==> config.mk <==
export PLATFORM = ihp-sg13g2
export DESIGN_NAME = line_buffer_ctrl
export DESIGN_NICKNAME = d
export VERILOG_FILES = /design/src/rtl/line_buffer_ctrl.sv
export SDC_FILE = /design/constraint.sdc
export NUM_CORES = 1
export LEC_CHECK = 0
export ABC_AREA = 1
export BUFFER_PORTS_ARGS = -buffer_cell sg13g2_buf_2
export CORE_ASPECT_RATIO = 1.4
export CORE_MARGIN = 30
export CORE_UTILIZATION = 53
export DETAILED_ROUTE_END_ITERATION = 6
export GPL_ROUTABILITY_DRIVEN = 0
export MAX_ROUTING_LAYER = Metal4
export PLACE_DENSITY_LB_ADDON = 0.05
export SETUP_SLACK_MARGIN = 0.05
export SYNTH_ARGS = -nofsm -noshare
export SYNTH_HDL_FRONTEND = slang
export SYNTH_SLANG_ARGS = --single-unit
==> constraint.sdc <==
create_clock -name clk -period 1.7 [get_ports clk]
set_clock_uncertainty 0.2 [all_clocks]
set_input_delay 0.34 -clock clk [delete_from_list [all_inputs] [get_ports clk]]
set_output_delay 0.34 -clock clk [all_outputs]
set_load 0.1 [all_outputs]
==> src/rtl/line_buffer_ctrl.sv <==
// line_buffer_ctrl: frame/line sequencing, ping-pong write enables and window-valid for two row buffers
module line_buffer_ctrl #(
    parameter int ADDR_WIDTH = 11,
    parameter int MAX_WIDTH  = 1920
) (
    input  logic                  clk,
    input  logic                  n_rst,
    input  logic                  i_vid_VDE,
    input  logic                  i_vid_vsync,
    input  logic [3:0]            sw,
    output logic [1:0]            o_wea,
    output logic [ADDR_WIDTH-1:0] o_addr,
    output logic                  o_sel,
    output logic [ADDR_WIDTH-1:0] o_col,
    output logic [ADDR_WIDTH-1:0] o_row,
    output logic                  o_win_valid,
    output logic [3:0]            o_mode,
    output logic [ADDR_WIDTH-1:0] o_line_len,
    output logic                  o_ovf
);
    typedef enum logic [1:0] {S_SYNC, S_BLANK, S_ACTIVE, S_SKIP} state_t;
    localparam logic [ADDR_WIDTH-1:0] MAXW = ADDR_WIDTH'(MAX_WIDTH);
    localparam logic [ADDR_WIDTH-1:0] TWO  = ADDR_WIDTH'(2);
    state_t                state;
    logic                  vsync_q;
    logic [ADDR_WIDTH-1:0] col;
    logic [ADDR_WIDTH-1:0] row;
    logic                  vsync_rise;
    logic                  in_frame;
    logic                  room;
    logic                  accept;
    assign vsync_rise  = i_vid_vsync & ~vsync_q;
    assign in_frame    = state != S_SYNC;
    assign room        = col < MAXW;
    assign accept      = i_vid_VDE & in_frame & ~vsync_rise & room;
    // o_sel names the row N-1 buffer, so the write buffer is its complement
    assign o_wea       = accept ? (o_sel ? 2'b01 : 2'b10) : 2'b00;
    assign o_win_valid = accept & (row >= TWO) & (col >= TWO);
    assign o_addr      = col;
    assign o_col       = col;
    assign o_row       = row;
    always_ff @(posedge clk or negedge n_rst) begin
        if (!n_rst) begin
            state      <= S_SYNC;
            vsync_q    <= 1'b0;
            col        <= '0;
            row        <= '0;
            o_sel      <= 1'b0;
            o_mode     <= 4'd0;
            o_line_len <= '0;
            o_ovf      <= 1'b0;
        end else begin
            vsync_q <= i_vid_vsync;
            if (vsync_rise) begin
                state  <= S_BLANK;
                col    <= '0;
                row    <= '0;
                o_sel  <= 1'b1;
                o_mode <= sw;
            end else if (in_frame) begin
                if (i_vid_VDE) begin
                    if (room) begin
                        col   <= col + 1'b1;
                        state <= S_ACTIVE;
                    end else begin
                        o_ovf <= 1'b1;
                        state <= S_SKIP;
                    end
                end else if (state == S_ACTIVE || state == S_SKIP) begin
                    o_line_len <= col;
                    col        <= '0;
                    o_sel      <= ~o_sel;
                    row        <= (&row) ? row : row + 1'b1;
                    state      <= S_BLANK;
                end
            end
        end
    end
endmodule

; After elaboration in Yosys (flattened, before gate mapping)
; Index checks and enable logic that the tools add are counted.
[word_totals]
out_inout_bits = 53
ramBits = 0
n_memories = 0
rom_bits = 0
latchBits = 0
register_bits = 42
[op_classes]
eq_ne = 5
add_sub_neg = 2
magnitude_cmp = 3
reduce_logical = 12
div_mod_pow = 0
n_mux = 21
bitwise_logic = 11
mul = 0
n_shift = 0
[op_table]
columns = cell, n
row1 = 2-to-1 mux 11 bit, 10
row2 = adder 11 x 1 -> 11 bit (second input constant), 2
row3 = greater-or-equal comparator 11 x 2 -> 1 bit (second input constant), 2
row4 = 2-to-1 mux 2 bit, 6
row5 = AND reduction 4 bit, 3
row6 = < comparator 11 bit (second input constant), 1
row7 = AND reduction 11 bit, 1
row8 = AND 1 bit, 6
row9 = AND reduction 3 bit, 2
row10 = nonzero test 2 bit, 3
row11 = 2-to-1 mux 1 bit, 5
row12 = inverter 1 bit, 5
row13 = == test 2 bit (second input constant), 2
row14 = != test 3 x 1 -> 1 bit (second input constant), 1
row15 = nonzero test 3 bit, 1
row16 = != test 2 x 1 -> 1 bit (second input constant), 1
row17 = != test 2 bit (second input constant), 1
row18 = AND reduction 2 bit, 1
row19 = logical OR 1 bit, 1

; Logic depth before layout (Yosys ltp)
; Gate-level depths: netlist of run 1.
[logic_depth]
word_depth = 7
mapped_depth = 12
ltp_nobuf = 12

; Worst setup path after synthesis of run 1
; No wires, ideal clock.
[synth_path]
path_kind = register to output
startpoint = register col[8] (netlist: o_addr[8])
endpoint = output o_win_valid
path_stages_with_launch = 6
slack_ns = -0.588
arrival_ns = 1.748
cell_sequence = dfrbpq_1 -> nand2_1 -> nor2_1 -> nor2_1 -> nand2_1 -> nor3_1
[synth_between]
elab_chain_len = 4
word_cells_on_any_way = 5
cone_classes = order compare: 2 / bitwise: 3
[synth_rtl]
columns = element, line_no
row1 = start: declaration, 26  ; logic [ADDR_WIDTH-1:0] col;
row2 = start signal: assignment, 63  ; col <= col + 1'b1;
row3 = < comparator 11 bit, 34  ; assign room = col < MAXW;
row4 = AND 1 bit, 35  ; assign accept = i_vid_VDE & in_frame & ~vsync_rise & room;
row5 = AND 1 bit, 38  ; assign o_win_valid = accept & (row >= TWO) & (col >= TWO);
row6 = AND 1 bit (*), 38
row7 = end: declaration, 16  ; output logic o_win_valid,
; Mark *: on every way between the ends. The rest lies on a longest branch, timed or not.

; Final worst setup path of run 1
[layout_path]
startpoint = input i_vid_vsync
endpoint = output o_wea[0]
[layout_between]
elab_chain_len = 5
[layout_rtl]
columns = element, line_no
row1 = start: declaration, 9  ; input logic i_vid_vsync,
row2 = AND 1 bit, 32  ; assign vsync_rise = i_vid_vsync & ~vsync_q;
row3 = inverter 1 bit (no line), -
row4 = AND 1 bit (2 in a row), 35
row5 = 2-to-1 mux 2 bit, 37  ; assign o_wea = accept ? (o_sel ? 2'b01 : 2'b10) : 2'b00;
row6 = end: declaration, 11  ; output logic [1:0] o_wea,
; No other way between the ends.

==> results of run 1 <==
state kept, by name, summed over array words and instances, names as in the netlist:
| name | flops |
|---|---|
| o_line_len | 11 |
| o_mode | 4 |
| o_ovf | 1 |
| o_sel | 1 |
| o_addr | 11 |
| vsync_q | 1 |
| state | 2 |
| o_row | 11 |
cell usage in the layout, fill, tap and decap left out:
master and instances:
inv_2 3, nand3_1 26, buf_1 28, nand2b_1 2, inv_8 1, nand4_1 6
dfrbpq_2 20, nor3_1 17, a21oi_1 5, nor2b_1 1, inv_1 36, nor3_2 4
buf_4 10, nand2_1 30, nand2_2 8, dfrbpq_1 22, nor4_2 2, nor2_1 25
mux2_1 4, o21ai_1 13, nor2_2 8, buf_16 3, buf_8 3, a21o_1 1
nor2b_2 1, buf_2 60
cell type report:
cell class              count  share of cell area
clock inverters             6             0.00673
multi-input cells         153               0.294
inverters                  34              0.0419
clock buffers              10              0.0284
repair buffers             94               0.198
flip-flops and latches     42               0.431
per-layer routing:
| metal | global-route usage | routed length [microns] | up-vias |
|---|---|---|---|
| Metal1 | - | - | 1004 |
| Metal2 | 0.154 | 4860 | 816 |
| Metal5 | - | 0 | - |
| Metal3 | 0.0731 | 3200 | 30 |
| Metal4 | 0 | 277 | 0 |
cell families (layout without fill, tap and decap cells):
logic type | Yosys count | after routing
and+or+nand+nor | 130 | 130
buffers and inverters | 51 | 144
AOI/OAI and AO/OA | 19 | 19
DFF | 42 | 42
muxes | 4 | 4
path summary, 6_finish.rpt:
path / end / slack (ns)
max: o_wea[0] / 0.12
min: vsync_q / 0.05
max reg2reg: o_row[10] / 0.14
min reg2reg: o_ovf / 0.09
max in group asynchronous: o_addr[6] / 0.74
min in group asynchronous: o_addr[1] / 0.13
what timing repair did:
item                       4_1_cts  5_1_grt
setup buffers                    0       14
resized for setup                1        8
pin swaps                        0       11
setup endpoints to repair        1       12
critical path: stages:
cell	delay, ns
buf_2	0.09
inv_8	0.03
nor2_2	0.03
nor2_2	0.08
inv_2	0.04
nor2_2	0.05
nand2_2	0.08
buf_1	0.10
nor2b_2	0.09
buf_16	0.11
power breakdown:
group / internal, mW / total, mW / switching [mW]
combinational: 0.273 / 1.15 / 0.874
clock: 0.212 / 0.442 / 0.231
sequential: 1.54 / 1.62 / 0.0839
metrics by stage:
step	setup TNS [ns]	utilization
final	0	0.700
after global routing	-0.0257	0.700
after CTS	0	0.680
after detailed placement	0	0.654
after global placement	0	0.654
after floorplan	-0.00508	-
==> metrics.cfg, run 1 <==
[synth]
syn_inst = 246
synth.distinct_cells = 20
yosysMostFrequentCell = dfrbpq_1
synth_compound_area_frac = 0.0470
syn_area_sq_mm = 0.00374
yosysWarnings = 1
synth_simple_gate_area_frac = 0.299
synth_mux_area_frac = 0.0194
ys_top_cells_by_count = dfrbpq_1, inv_1, nand2_1
avgSynthCellArea_sq_um = 15.2
synth_xor_area_frac = 0
seq_area_frac_synth = 0.549
synth-main-ff-cell = dfrbpq_1
synth_top_area_frac = 0.549
syn_nets = 254
synth_comb_area_leader = simple AND/OR/NAND/NOR gates
synth_seq_cells = 42
synth.area.top_cells = dfrbpq_1, nand3_1, nand2_1
synth_top_cell_by_area = dfrbpq_1

[route]
drtPass1Iterations = 4
ant_nets = 0
route.vias.total = 1850
post-route-drc-count = 0
drt-initial-drc-count = 106
wire_per_inst_microns = 24.6
wirelength_mm = 8.33
viasPerCell = 5.46

[placed_design]
dp.cells = 309
dpl.hpwl_mm = 6.67
port_buffers = 60
place_area_sq_mm = 0.00453
place_ws_ns = 0.0916

[timing]
fin_crit_sh = 0.932
hold_violations = 0
setup_slack_ns = 0.116
rsz0062_at_grt = yes
slew_violations = 0
relSlewSlack = 0.887
period_minus_slack_ns = 1.58
drv_fanout = 0
holdWs_ns = 0.0502
fmax_mhz = 631
setup_viol = 0
worst-slew-pin-transition_ns = 0.284

[layout]
diodes = 0
fin_nets = 342
synthToLayoutAreaGrowth_pct = 29.7
final_cell_area_sq_mm = 0.00486
drive_above_1_share = 0.363
nFillCells = 363
final_cells = 339
multi_input_area_sq_mm = 0.00143
regArea_sq_mm = 0.00209

[setup_path]
crit_start = i_vid_vsync
cp_max_fo = 4
worstReg2RegStart = o_row[1]
ff2ff_path_depth = 9
worstSetupPathType = input pin to output port
cp-end-kind = output port
cp.required_ns = 1.16
cp.arrival_ns = 1.04
cp-start-kind = input pin

[floorplanning]
fp.dieW_microns = 131
tap_cells = 0
ios = 61
die_area_sq_mm = 0.0209
num_rows = 26
start_util = 0.540
coreArea_sq_mm = 0.00693
die_h_microns = 159

[clock_network]
clk_pin_slew_ns = 0.04
root_buffer = buf_4
cts_hold_buffers = 0
cts_tree = built
cts_buffers = 9
clock_latency_ns = 0.23
h-tree-depth = 3
cts_num_sinks = 42
cts_max_path_buffers = 2

[global_routing]
grt_use_total = 0.0754
grt_pass1_vias = 1816
grt_max_degree = 9
grt_antenna_before_repair = 0
grt_pass1_wl_mm = 12.4
grt_overflow = 0

[run]
maxCapViolCount = 0

[outcome]
status = finished clean

[pwr]
total_power_mw = 3.21
p_leak_nw = 157
cellPowerDensity_mw_per_mm2 = 662
max-vdd-ir-drop_mv = 5.73

[worst_hold_path]
min-delay-start = i_vid_vsync
holdCritPathClass = input pin to flop
hold_depth = 1

(Power assumes the default switching activity.)
==> inputs of run 2 (changes only) <==
- MAX_ROUTING_LAYER: Metal4 -> unset
==> run 2 against run 1 <==
Sequential power is essentially flat. Routed wire length rose by 0.42%. Worst hold slack better by 0.0028 ns. Non-clock buffer count decreased by 2. Largest cell class unchanged. Largest power group unchanged.
==> metrics.cfg, run 2 (synthesis gave the netlist of run 1 again) <==
[timing]
hold_violations = 0
fin_crit_sh = 0.934
holdWs_ns = 0.0531
period_minus_slack_ns = 1.59
relSlewSlack = 0.887
rsz0062_at_grt = yes
fmax_mhz = 630
setup_viol = 0
drv_fanout = 0
worst-slew-pin-transition_ns = 0.284
slew_violations = 0

[floorplanning]
tap_cells = 0
start_util = 0.540
die_h_microns = 159
num_rows = 26
coreArea_sq_mm = 0.00693
ios = 61
die_area_sq_mm = 0.0209
fp.dieW_microns = 131

[setup_path]
cp.required_ns = 1.16
cp_cell_sequence = buf_2, inv_8, nor2_2, nor2_2, inv_2, nor2_2, nand2_2, buf_1, nor2_2, buf_16
r2r_end = o_row[10]
worstReg2RegStart = o_row[0]
cp_max_fo = 4
cp-end-kind = output port
slowest_stage = buf_16
cp_num_buf_inv = 5
max_stage_delay_ns = 0.11
crit_top_cell = nor2_2
cpLargestDelayFamily = buffers and inverters
worstSetupPathType = input pin to output port
cp-start-kind = input pin
rrSetupSlack_ns = 0.14
ff2ff_path_depth = 9
cp.arrival_ns = 1.05

[global_routing]
grt_pass1_wl_mm = 12.4
grt_overflow = 0
grt_max_degree = 9
grt_use_total = 0.0544
grt_antenna_before_repair = 0
grt_pass1_vias = 1801

[clock_network]
h-tree-depth = 3
cts_num_sinks = 42
cts_hold_buffers = 0
cts_buffers = 9
clk_pin_slew_ns = 0.04
cts_max_path_buffers = 2
root_buffer = buf_4
cts_tree = built
clock_latency_ns = 0.23

[pwr]
cellPowerDensity_mw_per_mm2 = 663
max-vdd-ir-drop_mv = 5.74
p_leak_nw = 158

[placed_design]
place_area_sq_mm = 0.00453
dpl.hpwl_mm = 6.67
port_buffers = 60

[route]
route.vias.total = 1841
wirelength_mm = 8.37
viasPerCell = 5.46
ant_nets = 0
post-route-drc-count = 0
drtPass1Iterations = 4
drt-initial-drc-count = 103
wire_per_inst_microns = 24.8

[layout]
final_cell_mix = buf_2, inv_1, nand2_1
synthToLayoutAreaGrowth_pct = 29.2
final_common_cell = buf_2
diodes = 0
drive_above_1_share = 0.362
final_cell_area_sq_mm = 0.00484
fin_nets = 340

[run]
maxCapViolCount = 0

[worst_hold_path]
min-delay-start = i_vid_vsync
holdCritPathClass = input pin to flop
hold_end = vsync_q
hold_depth = 1

[outcome]
status = finished clean

run 2: cell types whose count changed in the layout (fill, tap and decap cells not counted):
cell	before	now
nor2_2	8	7
nor2_1	25	26
buf_1	28	26
run 2: final cells by class:
type                    count  area [sq um]
fillers                   363          2100
clock buffers              10           138
repair buffers             92           947
inverters                  34           203
multi-input cells         153          1420
flip-flops and latches     42          2090
clock inverters             6          32.7
run 2: how the worst max path moves through the flow:
stage / startpoint / to / slack [ns] / cells after the start
after floorplan: i_vid_vsync / o_win_valid / -0.005 / 7
after global routing: o_row[0] / o_row[3] / -0.003 / 8
final: i_vid_vsync / o_wea[1] / 0.11 / 10
after detailed placement: i_vid_vsync / o_win_valid / 0.09 / 9
after CTS: o_addr[4] / o_win_valid / 0.06 / 5
after global placement: i_vid_vsync / o_win_valid / 0.11 / 9
run 2: per-stage QoR:
| stage | setup WS (ns) | total power [mW] | TNS, ns | utilization | instances |
|---|---|---|---|---|---|
| global placement | 0.112 | 2.76 | 0 | 0.654 | 309 |
| floorplan | -0.00508 | 2.47 | -0.00508 | - | 246 |
| CTS | 0.0593 | 3.22 | 0 | 0.680 | 325 |
| global route | -0.00331 | 3.33 | -0.00331 | 0.698 | 337 |
| finish | 0.112 | 3.21 | 0 | 0.698 | 337 |
| detailed placement | 0.0916 | 2.77 | 0 | 0.654 | 309 |
run 2: timing repair:
item,CTS,global route
gates resized for setup,1,7
pin swaps,0,9
setup buffers,0,12
endpoints found under the setup margin,1,12
run 2: where the power goes:
part           switching (mW)  total (mW)  internal [mW]
Sequential             0.0851        1.62           1.54
Clock                   0.230       0.442          0.212
Combinational           0.871        1.14          0.269
run 2: routing by layer:
metal	routed length (microns)	global-route usage	up-vias
Metal1	-	-	1000
Metal2	4990	0.154	817
Metal3	3210	0.0731	24
Metal4	167	0	0
Metal5	0	0	-
==> inputs of run 3 (changes only) <==
- SETUP_SLACK_MARGIN: 0.05 -> 0.2
==> run 3 against run 2 <==
Utilization increased by 2.4 points. Count of clock-buffer cells in the layout did not move. Sequential share of layout area shrank 1.4 points. Critical path depth fell by 5. Clock power about the same. Critical endpoint is now o_win_valid. Largest cell class unchanged.
==> metrics.cfg, run 3 (synthesis gave the netlist of run 1 again) <==
[global_routing]
grt_antenna_before_repair = 0
grt_pass1_vias = 1878
grt_pass1_wl_mm = 12.8
grt_use_total = 0.0553
grt_overflow = 0
grt_max_degree = 9

[route]
route.vias.total = 1957
viasPerCell = 5.45
drt-initial-drc-count = 148
drtPass1Iterations = 4
wire_per_inst_microns = 23.9
wirelength_mm = 8.58
ant_nets = 0
post-route-drc-count = 0

[setup_path]
cp.required_ns = 1.16
cpLargestDelayFamily = simple AND/OR/NAND/NOR gates
worstSetupPathType = flop to output port
cp_max_fo = 4
cp.arrival_ns = 0.99
cp_cell_sequence = inv_1, nand3_1, nor4_2, nor3_2, buf_16
cp-start-kind = flop
slowest_stage = dfrbpq_2
cp-end-kind = output port
rrSetupSlack_ns = 0.20
max_stage_delay_ns = 0.20
cp_num_buf_inv = 2

[clock_network]
cts_buffers = 9
root_buffer = buf_4
clock_latency_ns = 0.23
cts_max_path_buffers = 2
cts_tree = built
h-tree-depth = 3
clk_pin_slew_ns = 0.04
cts_num_sinks = 42

[timing]
hold_violations = 0
setup_viol = 0
relSlewSlack = 0.889
slew_violations = 0
fin_crit_sh = 0.902
fmax_mhz = 652
worst-slew-pin-transition_ns = 0.277
period_minus_slack_ns = 1.53
timing.setup.tns_ns = 0
drv_fanout = 0
rsz0062_at_grt = yes

[floorplanning]
start_util = 0.540
num_rows = 26
die_area_sq_mm = 0.0209
coreArea_sq_mm = 0.00693
die_h_microns = 159
ios = 61
fp.dieW_microns = 131
tap_cells = 0

[layout]
drive_above_1_share = 0.368
final_cell_mix = buf_2, buf_1, inv_1
synthToLayoutAreaGrowth_pct = 33.6
final_common_cell = buf_2
fin_nets = 362
diodes = 0

[pwr]
p_leak_nw = 150
cellPowerDensity_mw_per_mm2 = 643
total_power_mw = 3.21
max-vdd-ir-drop_mv = 11.7

[worst_hold_path]
holdCritPathClass = flop to flop

[run]
maxCapViolCount = 0

[placed_design]
port_buffers = 60
dpl.hpwl_mm = 6.68

[outcome]
status = finished clean

run 3: changes by cell type in the layout (fill, tap and decap cells not counted), moves of 2 or more:
| cell | before | now |
|---|---|---|
| buf_1 | 26 | 47 |
| nor2_2 | 7 | 9 |
| buf_8 | 3 | 0 |
| inv_2 | 3 | 7 |
| buf_2 | 60 | 62 |
| nor2_1 | 26 | 24 |
| inv_1 | 36 | 31 |
run 3: worst paths after layout:
| path | start | end | depth (start not counted) |
|---|---|---|---|
| max in group asynchronous | n_rst | o_line_len[9] | 3 |
| min in group asynchronous | n_rst | state[1] | 1 |
| setup reg to reg | vsync_q | o_addr[8] | 13 |
| setup / recovery | o_row[3] | o_win_valid | 5 |
| hold / removal | o_line_len[9] | o_line_len[9] | 2 |
| hold reg to reg | o_line_len[9] | o_line_len[9] | 2 |
run 3: stage by stage:
| stage | area (sq um) | std cells | hold slack (ns) | util | setup WS, ns |
|---|---|---|---|---|---|
| 2_1_floorplan | 3820 | 246 | 0.0785 | - | -0.00508 |
| 6_report | 5000 | 359 | 0.0915 | 0.721 | 0.167 |
| 3_3_place_gp | 4520 | 311 | 0.0768 | 0.651 | 0.114 |
| 5_1_grt | 5000 | 359 | 0.0772 | 0.721 | 0.0718 |
| 4_1_cts | 4860 | 345 | 0.0155 | 0.701 | 0.139 |
| 3_5_place_dp | 4520 | 311 | 0.0801 | 0.651 | 0.0751 |
run 3: timing repair:
| item | 4_1_cts | 5_1_grt |
|---|---|---|
| hold endpoints to repair | 0 | 1 |
| resized for setup | 10 | 8 |
| gates cloned | 0 | 0 |
| pin swaps | 9 | 20 |
| setup buffers | 18 | 13 |
| setup endpoints to repair | 11 | 16 |
| hold buffers | 0 | 1 |
run 3: routing by layer:
layer	wire length [microns]	vias up	global-route usage	part of all wire
Metal3	3320	46	0.0753	0.39
Metal4	234	2	0	0.027
Metal5	0	-	0	0
Metal1	-	1046	-	-
Metal2	5030	863	0.155	0.59
run 3: layout make-up:
type,instances,area [sq um]
fillers,350,1930
multi-input cells,153,1440
clock inverters,6,32.7
inverters,34,216
flip-flops and latches,42,2100
clock buffers,10,138
repair buffers,114,1080
run 3: worst min-delay path, stage by stage, from the launching register on:
cell      delay (ns)
dfrbpq_1        0.18
nand2_1         0.04
o21ai_1         0.04
run 3: power by group:
part           switching, mW  internal (mW)
clock                  0.229          0.212
combinational          0.876          0.275
sequential            0.0822           1.54
